## src/rtl/pipe_hazard_ctrl_pkg.sv

```systemverilog
// Shared types for the pipeline hazard controller: FSM state encoding,
// flush counter width and the scoreboard entry width helper.
package pipe_hazard_ctrl_pkg;

  typedef enum logic [1:0] {
    ST_RUN    = 2'd0,
    ST_FLUSH  = 2'd1,
    ST_FREEZE = 2'd2
  } state_e;

  // Enough to hold FLUSH_CYCLES-1 for FLUSH_CYCLES in 1..3.
  localparam int FLUSH_CNT_W = 2;

  // A scoreboard entry is {valid, waddr}.
  function automatic int sb_entry_width(input int addr_w);
    return addr_w + 1;
  endfunction

endpackage

```

## src/rtl/hazard_scoreboard.sv

```systemverilog
// Shadow scoreboard of in-flight register writers (EXE, MEM, WB) and the
// read-after-write comparison against the instruction sitting in ID.
module hazard_scoreboard
  import pipe_hazard_ctrl_pkg::*;
#(
  parameter int REG_ADDR_WIDTH = 5,
  parameter bit WB_BYPASS      = 1'b0,
  localparam int EW            = sb_entry_width(REG_ADDR_WIDTH)
) (
  input  logic                      clk,
  input  logic                      rst,
  input  logic                      shift_en,
  input  logic [EW-1:0]             e_in,
  input  logic                      id_valid,
  input  logic [REG_ADDR_WIDTH-1:0] id_raddr1,
  input  logic [REG_ADDR_WIDTH-1:0] id_raddr2,
  input  logic                      id_use_rs1,
  input  logic                      id_use_rs2,
  output logic                      raw_hazard
);

  logic [EW-1:0] e_q, m_q, w_q;
  logic [EW-1:0] e_d, m_d, w_d;
  logic          hz_rs1, hz_rs2;

  function automatic logic entry_hit(input logic [REG_ADDR_WIDTH-1:0] addr,
                                     input logic [EW-1:0]             entry);
    return entry[EW-1] && (entry[REG_ADDR_WIDTH-1:0] == addr);
  endfunction

  // Next entries: shift E->M->W on non-frozen cycles, otherwise hold.
  always_comb begin
    // NOTE: every always_comb output gets a default first so no path can infer a latch.
    e_d = e_q;
    m_d = m_q;
    w_d = w_q;
    if (shift_en) begin
      e_d = e_in;
      m_d = e_q;
      w_d = m_q;
    end
  end

  // Entry registers, cleared to invalid on reset.
  always_ff @(posedge clk) begin
    // NOTE: sequential state uses non-blocking assignments so all flops sample the same pre-edge values.
    if (rst) begin
      e_q <= '0;
      m_q <= '0;
      w_q <= '0;
    end else begin
      e_q <= e_d;
      m_q <= m_d;
      w_q <= w_d;
    end
  end

  // A source conflicts with any valid in-flight writer not yet visible to ID.
  always_comb begin
    hz_rs1 = id_valid && id_use_rs1 && (id_raddr1 != '0) &&
             (entry_hit(id_raddr1, e_q) || entry_hit(id_raddr1, m_q) ||
              (!WB_BYPASS && entry_hit(id_raddr1, w_q)));
    hz_rs2 = id_valid && id_use_rs2 && (id_raddr2 != '0) &&
             (entry_hit(id_raddr2, e_q) || entry_hit(id_raddr2, m_q) ||
              (!WB_BYPASS && entry_hit(id_raddr2, w_q)));
    raw_hazard = hz_rs1 || hz_rs2;
  end

endmodule

```

## src/rtl/pipe_hazard_ctrl.sv

```systemverilog
// Pipeline controller for the five-stage core: RAW stalls via the shadow
// scoreboard, memory-wait freeze, redirect flush sequencing, perf counters.
module pipe_hazard_ctrl
  import pipe_hazard_ctrl_pkg::*;
#(
  parameter int REG_ADDR_WIDTH = 5,
  parameter bit WB_BYPASS      = 1'b0,
  parameter int FLUSH_CYCLES   = 1,
  parameter int PERF_WIDTH     = 32
) (
  input  logic                      clk,
  input  logic                      rst,
  input  logic                      id_valid,
  input  logic [REG_ADDR_WIDTH-1:0] id_raddr1,
  input  logic [REG_ADDR_WIDTH-1:0] id_raddr2,
  input  logic                      id_use_rs1,
  input  logic                      id_use_rs2,
  input  logic                      id_reg_wen,
  input  logic [REG_ADDR_WIDTH-1:0] id_reg_waddr,
  input  logic                      exe_redirect,
  input  logic                      mem_busy,
  output logic                      pc_enable,
  output logic                      if_id_reg_enable,
  output logic                      bpu_clear_ctrl,
  output logic                      id_exe_bubble,
  output logic                      id_exe_enable,
  output logic                      exe_mem_enable,
  output logic                      mem_wb_enable,
  output logic [PERF_WIDTH-1:0]     stall_cycles,
  output logic [PERF_WIDTH-1:0]     flush_count
);

  localparam int EW = sb_entry_width(REG_ADDR_WIDTH);
  localparam logic [FLUSH_CNT_W-1:0] FLUSH_LOAD = FLUSH_CNT_W'(FLUSH_CYCLES - 1);

  state_e                 state_q, state_d;
  state_e                 ret_state_q, ret_state_d;
  state_e                 cur_state;
  logic [FLUSH_CNT_W-1:0] flush_cnt_q, flush_cnt_d;
  logic [PERF_WIDTH-1:0]  stall_q, stall_d;
  logic [PERF_WIDTH-1:0]  flushes_q, flushes_d;
  logic                   shift_en;
  logic [EW-1:0]          e_in;
  logic                   raw_hazard;

  hazard_scoreboard #(
    .REG_ADDR_WIDTH (REG_ADDR_WIDTH),
    .WB_BYPASS      (WB_BYPASS)
  ) u_scoreboard (
    .clk        (clk),
    .rst        (rst),
    .shift_en   (shift_en),
    .e_in       (e_in),
    .id_valid   (id_valid),
    .id_raddr1  (id_raddr1),
    .id_raddr2  (id_raddr2),
    .id_use_rs1 (id_use_rs1),
    .id_use_rs2 (id_use_rs2),
    .raw_hazard (raw_hazard)
  );

  // Next-state and control outputs; priority busy > redirect > flush > RAW > normal.
  always_comb begin
    state_d          = state_q;
    ret_state_d      = ret_state_q;
    flush_cnt_d      = flush_cnt_q;
    stall_d          = stall_q;
    flushes_d        = flushes_q;
    pc_enable        = 1'b1;
    if_id_reg_enable = 1'b1;
    bpu_clear_ctrl   = 1'b0;
    id_exe_bubble    = 1'b0;
    id_exe_enable    = 1'b1;
    exe_mem_enable   = 1'b1;
    mem_wb_enable    = 1'b1;
    shift_en         = 1'b1;
    e_in             = {id_valid && id_reg_wen && (id_reg_waddr != '0), id_reg_waddr};

    // A frozen cycle resumes whatever the pipe was doing before the freeze.
    cur_state = (state_q == ST_FREEZE) ? ret_state_q : state_q;

    if (rst) begin
      pc_enable        = 1'b0;
      if_id_reg_enable = 1'b0;
      bpu_clear_ctrl   = 1'b1;
      id_exe_bubble    = 1'b1;
      e_in             = '0;
    end else if (mem_busy) begin
      pc_enable        = 1'b0;
      if_id_reg_enable = 1'b0;
      id_exe_enable    = 1'b0;
      exe_mem_enable   = 1'b0;
      mem_wb_enable    = 1'b0;
      shift_en         = 1'b0;
      stall_d          = stall_q + PERF_WIDTH'(1);
      state_d          = ST_FREEZE;
      ret_state_d      = cur_state;
    end else begin
      state_d = cur_state;
      if (exe_redirect) begin
        bpu_clear_ctrl = 1'b1;
        id_exe_bubble  = 1'b1;
        e_in           = '0;
        flush_cnt_d    = FLUSH_LOAD;
        state_d        = (FLUSH_LOAD != '0) ? ST_FLUSH : ST_RUN;
        flushes_d      = flushes_q + PERF_WIDTH'(1);
      end else if (cur_state == ST_FLUSH) begin
        bpu_clear_ctrl = 1'b1;
        id_exe_bubble  = 1'b1;
        e_in           = '0;
        flush_cnt_d    = flush_cnt_q - FLUSH_CNT_W'(1);
        if (flush_cnt_q <= FLUSH_CNT_W'(1)) state_d = ST_RUN;
      end else if (raw_hazard) begin
        pc_enable        = 1'b0;
        if_id_reg_enable = 1'b0;
        id_exe_bubble    = 1'b1;
        e_in             = '0;
        stall_d          = stall_q + PERF_WIDTH'(1);
      end
    end
  end

  // FSM, flush counter and performance counters.
  always_ff @(posedge clk) begin
    if (rst) begin
      state_q     <= ST_RUN;
      ret_state_q <= ST_RUN;
      flush_cnt_q <= '0;
      stall_q     <= '0;
      flushes_q   <= '0;
    end else begin
      state_q     <= state_d;
      ret_state_q <= ret_state_d;
      flush_cnt_q <= flush_cnt_d;
      stall_q     <= stall_d;
      flushes_q   <= flushes_d;
    end
  end

  assign stall_cycles = stall_q;
  assign flush_count  = flushes_q;

endmodule

```

## config.mk

```make
export PLATFORM = asap7
export DESIGN_NAME = pipe_hazard_ctrl
export DESIGN_NICKNAME = d
export VERILOG_FILES = /design/src/rtl/pipe_hazard_ctrl_pkg.sv /design/src/rtl/hazard_scoreboard.sv /design/src/rtl/pipe_hazard_ctrl.sv
export SDC_FILE = /design/constraint.sdc
export NUM_CORES = 1
export LEC_CHECK = 0
export BUFFER_PORTS_ARGS = -buffer_cell BUFx3_ASAP7_75t_R
export CORE_ASPECT_RATIO = 0.8
export CORE_MARGIN = 2.5
export CORE_UTILIZATION = 35
export CORNER = WC
export DETAILED_ROUTE_END_ITERATION = 8
export SYNTH_ARGS = -nofsm -noshare
export SYNTH_HDL_FRONTEND = slang
export SYNTH_SLANG_ARGS = --single-unit
```

## constraint.sdc

```tcl
# times in ps, capacitances in fF
create_clock -name clk -period 640 [get_ports clk]
set_clock_uncertainty 5 [all_clocks]
set_input_delay 64 -clock clk [delete_from_list [all_inputs] [get_ports clk]]
set_output_delay 64 -clock clk [all_outputs]
set_load 10 [all_outputs]
```

==> metrics.md, run 1 <==
| Metric | Value |
|---|---|
| Initial core utilization | 35.9% |
| Site Rows | 46 |
| CP Launch Type | flip-flop |
| Layout area overhead | 16.0% |
| Fill cell count | a little under 1k |
| Post-synthesis register bit count | 88 |
| Io pins | 94 |
| Clock latency on the worst-skew pair | 96 ps |
| Die Width | 20.8 um |
| Area occupied by multi-input gates | roughly 37 um^2 |
| Most used cell along the critical path | OR4x2 |
| CTS root buf | BUFx4 |
| Final period utilization | between 90% and 100% |
| Crit path largest cell delay | 102 ps |
| Critical Path RT | 709 ps |
| GRT Util Overall | 5.04% |
| DRT antenna net count | 0 |
| Synth Cell Area | 70.3 um^2 |
| N_diodes | 0 |
| Crit path cell chain | OR4x2 -> OR4x2 -> OR4x2 -> OR5x2 -> BUFx3 -> OR4x2 -> OAI21x1 -> OA211x2 |
| Fin. max-slew vios | 0 |
| Vias in the first global route | 4884 |
| Max VDD drop | ~0.0012 V |
| DRC violations left | 0 |
| M4 WL post-DR | 147 um |
| Crit-path max FO | 7 |
| Async S/R FF share, synth | 0% |
| 1st-iter DRT viols | 118 |
| Final setup margin | around 19 ps |
| # Max-Cap Violations | 0 |
| Clk buf depth | 2 |
| Tightest Pin Transition | 202 ps |
| CTS Buf Count | 9 |
| Worst path arrival time | 690 ps |
| Routed vias | a little under 5k |
| Routability Congestion | roughly 0.52 |
| Mapped Nets | 586 |
| Dominant cell type by area after synthesis | DFFHQNx1 |
| Final #Nets | ~660 |
| Largest net degree at the start of global routing | slightly above 70 |
| F_max | roughly 1600 MHz |
| Hold crit path type | input port to flip-flop |
| Port buffer count | just over 90 |
| Final hold violation count | 0 |
| Post-Place Worst Slack | 15.6 ps |
| Crit Path Class | flip-flop to flip-flop |
| Slowest CP cell | OR5x2 |
| Synth warnings | 1 |
| Clock slew at reported path FFs | 41 ps |
| Fin crit period | 621 ps |
| Hold WS | 16.0 ps |
| Worst slew margin | a little under two fifths |
| CTS tree | done |
| Top FF cell, synth | DFFHQNx1 |
| Die H | between 15 and 20 um |
| Global-route wire length before repair | 2.42 mm |
| Full die area | between 300 and 400 um^2 |
| Mapped Avg Cell Area | approximately 0.12 um^2 |
| Endpoints failing setup | 0 |
| RSZ-0062 raised after global routing | false |
| Final HPWL DP | 1.20 mm |
| Vias/cell | 6.64 |
| Fraction of final layout cells sized beyond drive strength 1 | 41.9% |
| Status | finished clean |
| Cell Pwr Density | about 3200 nW/um^2 |
| Drt first pass iters | 4 |
| Htree depth | 3 |
| Top Layer Used | M5 |
| Flop-to-flop setup slack | 19 ps |
| Global route overflow | 0 |
| Core area | between 150 and 200 um^2 |
| Static leakage | 1150 nW |
| Synth area leaders | DFFHQNx1 36%, BUFx2 5.5%, INVx1 5.5%, XOR2x2 5.5%, XNOR2x2 4.6% |
| Netlist cell types | 35 |
| Synthesized instance count | 563 |
| Routed len/inst | 2.10 um |
| CP endpoint kind | flip-flop |
| Clock sink total | 88 |
| WL final | 1.55 mm |
| Post-synth top area share | 36.5% |
| M3 wire length | 682 um |
| Top post-synthesis cells by count | 88 x DFFHQNx1, 88 x INVx1, 53 x BUFx2 |
| WL M2 | 630 um |
| Register area share after synthesis | approximately 36% |
| Sequential cell area | 25.7 um^2 |
[final timing paths]
check / start / end / depth (start not counted)
max: stall_cycles[3] / stall_cycles[26] / 8
min: id_reg_waddr[2] / u_scoreboard.e_q[2] / 3
max reg2reg: stall_cycles[3] / stall_cycles[26] / 8
min reg2reg: stall_cycles[20] / stall_cycles[20] / 1
[through the flow]
step / TNS [ps] / power, W / area, um^2 / instances / util [%]
floorplan: -56.3 / 0.000165 / 70.3 / 563 / -
global placement: 0 / 0.000171 / 79.1 / 719 / 40.4
detailed placement: 0 / 0.000171 / 79.1 / 719 / 40.4
CTS: 0 / 0.000262 / 81.5 / 736 / 41.6
global route: 0 / 0.000266 / 81.6 / 737 / 41.7
finish: 0 / 0.000260 / 81.6 / 737 / 41.7
[logic make-up after synthesis]
group	count (synthesis)	synth area share, %
xor+xnor	44	10.0
compound gates	94	16.1
buf+inv	142	11.2
simple gates	195	26.2
flops	88	36.5
[registers in the layout, summed over array words and instances, names as in the netlist]
| signal | cells |
|---|---|
| ret_state_q | 2 |
| state_q | 2 |
| flush_count | 32 |
| u_scoreboard.e_q | 6 |
| u_scoreboard.w_q | 6 |
| stall_cycles | 32 |
| u_scoreboard.m_q | 6 |
| flush_cnt_q | 2 |
[layout make-up]
| type | count | area share [%] |
|---|---|---|
| timing repair buffer | 120 | 12.6 |
| tap | 92 | 3.29 |
| clock inverter | 2 | 0.232 |
| inverter | 88 | 4.73 |
| sequential | 88 | 31.4 |
| multi-input combinational | 333 | 45.3 |
| clock buffer | 14 | 2.47 |
[layer usage]
layer	up-vias	GRT usage (%)
M1	2024	-
M2	2609	10.6
M3	201	9.24
M4	61	2.84
M5	0	2.01
M6	0	0
M7	-	0
[placed cells by master, fill, tap and decap left out, drive strengths merged]
cell type / n
AND2: 23
AND3: 32
AND4: 9
AO21: 7
AO22: 1
AO221: 2
AO222: 1
AO31: 1
AO32: 6
AOI21: 11
AOI211: 1
AOI22: 1
AOI221: 1
BUF: 134
DFFHQN: 88
INV: 90
NAND2: 31
NOR2: 20
NOR3: 1
OA21: 11
OA211: 23
OA31: 3
OAI21: 24
OAI22: 1
OR2: 10
OR3: 29
OR4: 25
OR5: 15
XNOR2: 20
XOR2: 24
[critical path, delay by kind of cell, from the launching register on]
kind	cells	cell delay (ps)
AOI/OAI and AO/OA	2	61
DFF	1	87
buffers and inverters	1	49
and+or+nand+nor	5	396
[where the power goes]
group,switching [W],leakage [nW],internal [W]
clock network,0.0000450,40.7,0.0000493
logic,0.0000165,886,0.0000154
registers,0.00000250,226,0.000130
total,0.0000640,1150,0.000195
[what timing repair did]
| item | CTS | global route |
|---|---|---|
| pin swaps | 1 | 0 |
| setup buffers | 1 | 0 |
| hold endpoints to repair | 0 | 1 |
| setup endpoints to repair | 2 | 1 |
| gates resized for setup | 1 | 1 |
| hold buffers | 0 | 1 |
| cloned | 0 | 0 |
No activity file was read; power rests on OpenSTA's default activity.
==> run 2: changes to the inputs <==
--- a/config.mk
+++ b/config.mk
@@ -11,6 +11,7 @@
 export CORE_UTILIZATION = 35
 export CORNER = WC
 export DETAILED_ROUTE_END_ITERATION = 8
+export PLACE_DENSITY = 0.64
 export SYNTH_ARGS = -nofsm -noshare
 export SYNTH_HDL_FRONTEND = slang
 export SYNTH_SLANG_ARGS = --single-unit
==> metrics.md, run 2 (same netlist as run 1, synthesis figures left out) <==
| Metric | Value |
|---|---|
| Status | finished clean |
| GRT Util Overall | between 5 and 6% |
| CP Launch Type | flip-flop |
| Vias/cell | 6.84 |
| WL final | 1.57 mm |
| Vias in the first global route | 4676 |
| Clock slew at reported path FFs | 41 ps |
| Port buffer count | 93 |
| Switching Fraction | 25.8% |
| Crit Path Class | flip-flop to flip-flop |
| Fin area | slightly above 80 um^2 |
| Crit path largest cell delay | 98 ps |
| Reg2Reg Depth | 7 |
| Top Layer Used | M5 |
| Fin cells | 740 |
| # Max-Cap Violations | 0 |
| Clock latency on the worst-skew pair | 96 ps |
| F_max | 1600 MHz |
| Buf/Inv on CP | 0 |
| Critical path depth | 7 |
| Total power | 0.000249 W |
| Sw Pwr | 0.0000641 W |
| Worst Setup SP | stall_cycles[3] |
| Reg2reg start | stall_cycles[3] |
| Combinational power share | 13.4% |
| Die H | 17.7 um |
| Final HPWL DP | 1.23 mm |
| M4 WL post-DR | 217 um |
| CTS tree | done |
| Drt first pass iters | 4 |
| Die Width | ~21 um |
| Final #Nets | 666 |
| Leading cell type in the layout, fill and taps excluded | BUFx3 |
| Full die area | 369 um^2 |
| WL M2 | 619 um |
| Worst hold start | id_reg_waddr[3] |
| Io pins | 94 |
| Core area | 196 um^2 |
| Routed len/inst | 2.13 um |
| Site Rows | 46 |
| Cell Pwr Density | just over 3000 nW/um^2 |
| Tightest Pin Transition | 253 ps |
| Endpoints failing setup | 0 |
| Clock sink total | 88 |
| Initial core utilization | 35.9% |
| Routability Congestion | roughly 0.55 |
| Layout area overhead | 15.8% |
| Fin. max-slew vios | 0 |
| Fraction of final layout cells sized beyond drive strength 1 | 42.1% |
| P_int | 0.000183 W |
| RSZ-0062 raised after global routing | false |
| Final Util | just over 40% |
| Clock Power Share | between 30% and 40% |
| 1st-iter DRT viols | 94 |
| Final hold violation count | 0 |
| CTS Buf Count | 9 |
| N_diodes | 0 |
| Critical Path RT | approximately 710 ps |
| Slowest CP cell | OR5x2 |
| M3 wire length | 672 um |
| Kind of cell adding the most delay to the critical path | simple AND/OR/NAND/NOR gates |
| Hold crit path type | input port to flip-flop |
| Post-DP Area | between 70 and 80 um^2 |
| Static leakage | 1150 nW |
| Crit-path max FO | 6 |
| Commonest non-fill, non-tap cells in the layout | 94 x BUFx3, 88 x DFFHQNx1, 87 x INVx1 |
| CTS root buf | BUFx4 |
| Fin crit period | about 630 ps |
| Global route overflow | 0 |
| Final period utilization | 97.8% |
| Fill cell count | around 950 |
| Global-route wire length before repair | between 2 and 2.5 mm |
| Worst slew margin | 20.9% |
| DRT antenna net count | 0 |
| Htree depth | 3 |
| DRC violations left | 0 |
| Crit path cell chain | OR4x2 -> OR4x2 -> OR4x2 -> OR5x2 -> OR5x2 -> OR4x1 -> NAND2x1 |
| Most used cell along the critical path | OR4x2 |
| Routed vias | 5061 |
| Reg power frac | 53.4% |
| Worst path arrival time | 695 ps |
| Clk buf depth | 2 |
| Largest net degree at the start of global routing | 41 |
| CP endpoint kind | flip-flop |
| Hold Path Stages | 3 |
| DP Cell Count | 718 |
| Max VDD drop | approximately 0.001 V |
run 2: power groups by stage:
stage	Combinational [W]	Sequential [W]	Clock, W
floorplan	0.0000263	0.000138	0
global placement	0.0000323	0.000138	0
detailed placement	0.0000327	0.000138	0
CTS	0.0000331	0.000133	0.0000840
global route	0.0000348	0.000133	0.0000878
finish	0.0000334	0.000133	0.0000826
run 2: cell type report:
cell class,instances,area (um^2),area share [%]
clock buffers,13,1.57,1.93
clock inverters,3,0.277,0.340
inverters,88,3.86,4.75
multi-input cells,333,36.9,45.4
flip-flops and latches,88,25.7,31.5
well taps,92,2.68,3.30
repair buffers,123,10.4,12.8
run 2: what timing repair did:
action | CTS | global route
setup buffers | 2 | 3
hold buffers | 0 | 1
gates resized for setup | 1 | 0
pin swaps | 1 | 0
gates cloned | 0 | 0
endpoints found under the setup margin | 2 | 2
endpoints found under the hold margin | 0 | 1
run 2: through the flow:
stage / TNS [ps] / setup WS (ps) / hold slack, ps
CTS: 0 / 11.9 / 1.68
detailed placement: 0 / 23.2 / 84.2
finish: 0 / 14.1 / 16.2
floorplan: -56.3 / -29.4 / 75.0
global placement: 0 / 26.9 / 81.0
global route: 0 / 1.62 / 8.66
run 2: per-layer routing:
metal / global-route usage (%) / up-vias
M7: 0 / -
M6: 0 / 0
M5: 1.61 / 0
M4: 3.51 / 51
M3: 8.86 / 297
M2: 11.0 / 2682
M1: - / 2031
run 2: tightest hold or removal path, cell delays in order:
cell    delay (ps)
BUFx3           22
AND2x2          28
AO32x1          29
run 2: worst paths after layout:
kind / slack (ps) / endpoint
setup / recovery: 14 / stall_cycles[31]
hold / removal: 16 / u_scoreboard.e_q[3]
setup reg to reg: 14 / stall_cycles[31]
hold reg to reg: 83 / stall_cycles[20]
==> run 3: changes to the inputs <==
==> constraint.sdc (replaced) <==
# times in ps, capacitances in fF
create_clock -name clk -period 530 [get_ports clk]
set_clock_uncertainty 5 [all_clocks]
set_input_delay 53 -clock clk [delete_from_list [all_inputs] [get_ports clk]]
set_output_delay 53 -clock clk [all_outputs]
set_load 2 [all_outputs]
==> metrics.md, run 3 (same netlist as run 1, synthesis figures left out) <==
| Metric | Value |
|---|---|
| Worst path arrival time | roughly 670 ps |
| Fin crit period | 596 ps |
| Final #Nets | roughly 740 |
| Sw Pwr | 0.0000790 W |
| CTS tree | done |
| Hold crit path type | input port to flip-flop |
| Switching Fraction | 26.2% |
| Worst slew margin | approximately 46% |
| Fin. max-slew vios | 0 |
| Worst Setup EP | stall_cycles[31] |
| Max VDD drop | 0.00153 V |
| Clock Power Share | 33.4% |
| Endpoints failing setup | 21 |
| Crit Path Class | flip-flop to flip-flop |
| N_diodes | 0 |
| Failing checks | setup timing |
| Core area | 196 um^2 |
| Reg power frac | 53.0% |
| Die Width | 20.8 um |
| Routed vias | 5337 |
| Die H | around 18 um |
| Vias in the first global route | 5038 |
| Final setup margin | -66.4 ps |
| CTS Buf Count | 9 |
| RSZ-0062 raised after global routing | true |
| M4 global-route usage | just under 3% |
| Final HPWL DP | 1.28 mm |
| Site Rows | 46 |
| Critical Path RT | 599 ps |
| Largest net degree at the start of global routing | 30 |
| Full die area | approximately 370 um^2 |
| Gr busiest metal | M2 |
| Setup TNS | -763 ps |
| Routed len/inst | 2.02 um |
| GRT Util Overall | 5.18% |
| Worst Setup SP | stall_cycles[2] |
| Htree depth | 3 |
| Post-Place Worst Slack | -88.9 ps |
| Clock latency on the worst-skew pair | around 100 ps |
| Static leakage | 1280 nW |
| CTS root buf | BUFx4 |
| # Max-Cap Violations | 0 |
| Leading cell type in the layout, fill and taps excluded | BUFx3 |
| Commonest non-fill, non-tap cells in the layout | 99 x BUFx3, 88 x DFFHQNx1, 86 x INVx1 |
| Flop-to-flop setup slack | -66 ps |
| Total power | 0.000301 W |
| Tightest Pin Transition | around 170 ps |
| P_int | 0.000221 W |
| DRC violations left | 0 |
| Fraction of final layout cells sized beyond drive strength 1 | slightly below 50% |
| Layout area overhead | 24.9% |
| 1st-iter DRT viols | 103 |
| Drt first pass iters | 3 |
| Reg-to-reg endpoint | stall_cycles[31] |
| Vias/cell | 6.57 |
| DRT antenna net count | 0 |
| M2 Track Usage GR | 10.9% |
| Clock slew at reported path FFs | ~42 ps |
| Io pins | 94 |
| Combinational power share | 13.6% |
| Reg2reg start | stall_cycles[2] |
| CP endpoint kind | flip-flop |
| Port buffer count | 93 |
| Clock sink total | 88 |
| Status | complete, but fails checks |
| Crit-path max FO | 5 |
| F_max | 1680 MHz |
| Cell Pwr Density | roughly 3400 nW/um^2 |
| Reg2Reg Depth | 7 |
| Final period utilization | 113% |
| Global route overflow | 0 |
| CP Launch Type | flip-flop |
| Routability Congestion | around 0.54 |
| Global-route wire length before repair | around 2.5 mm |
| Global routing usage on M3 | ~9.8% |
| WL final | approximately 1.6 mm |
| Clk buf depth | 2 |
| Initial core utilization | between 30% and 40% |
| Final hold violation count | 0 |
run 3: cell types whose count changed in the layout (fill, tap and decap cells not counted), moves of 2 or more:
cell and delta:
BUFx6f +8, BUFx12f +2, OR3x2 +2, INVx6 +2, BUFx2 +54, BUFx10 +2, BUFx3 +5, OR3x1 -2
run 3: final cells by class:
| cell class | count | area, um^2 |
|---|---|---|
| multi-input cells | 333 | 36.9 |
| inverters | 88 | 3.88 |
| repair buffers | 195 | 16.7 |
| clock inverters | 5 | 0.729 |
| fillers | 966 | 108 |
| flip-flops and latches | 88 | 25.7 |
| well taps | 92 | 2.68 |
| clock buffers | 11 | 1.33 |
run 3: what timing repair did:
item	CTS	global route
gates resized for setup	10	18
cloned	0	1
hold buffers	1	5
pin swaps	19	11
endpoints found under the setup margin	25	24
setup buffers	10	16
hold endpoints to repair	2	5
run 3: how the worst min path moves through the flow:
stage | start | to | slack (ps) | cells past startpoint
global route | id_reg_wen | u_scoreboard.e_q[5] | -0.3 | 3
global placement | stall_cycles[20] | stall_cycles[20] | 82 | 1
floorplan | exe_redirect | state_q[1] | 70 | 2
CTS | id_reg_waddr[4] | u_scoreboard.e_q[4] | 0.5 | 3
finish | rst | ret_state_q[0] | 5 | 2
detailed placement | stall_cycles[20] | stall_cycles[20] | 81 | 1
run 3: per-layer routing:
metal  up-vias  share of wire, %  wire length [um]
M2        2824                39               636
M7           -                 0                 0
M4          68                11               178
M3         270                46               762
M6           0                 0                 0
M5           0               3.8                63
M1        2175                 -                 -
run 3: power by group through the flow:
stage / clock, W / combinational, W / sequential [W]
finish: 0.000101 / 0.0000408 / 0.000160
global route: 0.000107 / 0.0000426 / 0.000160
CTS: 0.000102 / 0.0000385 / 0.000160
detailed placement: 0 / 0.0000373 / 0.000167
global placement: 0 / 0.0000369 / 0.000167
floorplan: 0 / 0.0000279 / 0.000167
run 3: metrics by stage:
step / util, % / cells / instance area [um^2] / hold WS, ps
after floorplan: - / 563 / 70.5 / 69.9
after global placement: 42.1 / 763 / 82.4 / 81.8
after detailed placement: 42.1 / 763 / 82.4 / 80.7
after CTS: 43.7 / 790 / 85.7 / 0.522
after global routing: 44.9 / 812 / 87.9 / -0.254
final: 44.9 / 812 / 87.9 / 5.28
run 3: critical path, stage by stage, from the launching register on:
cell and delay, ps:
DFFHQNx1 88, OR4x2 75, OR4x2 67, OR4x2 71, OR5x2 92, OR5x2 93
OR4x1 58, NAND2x1 23
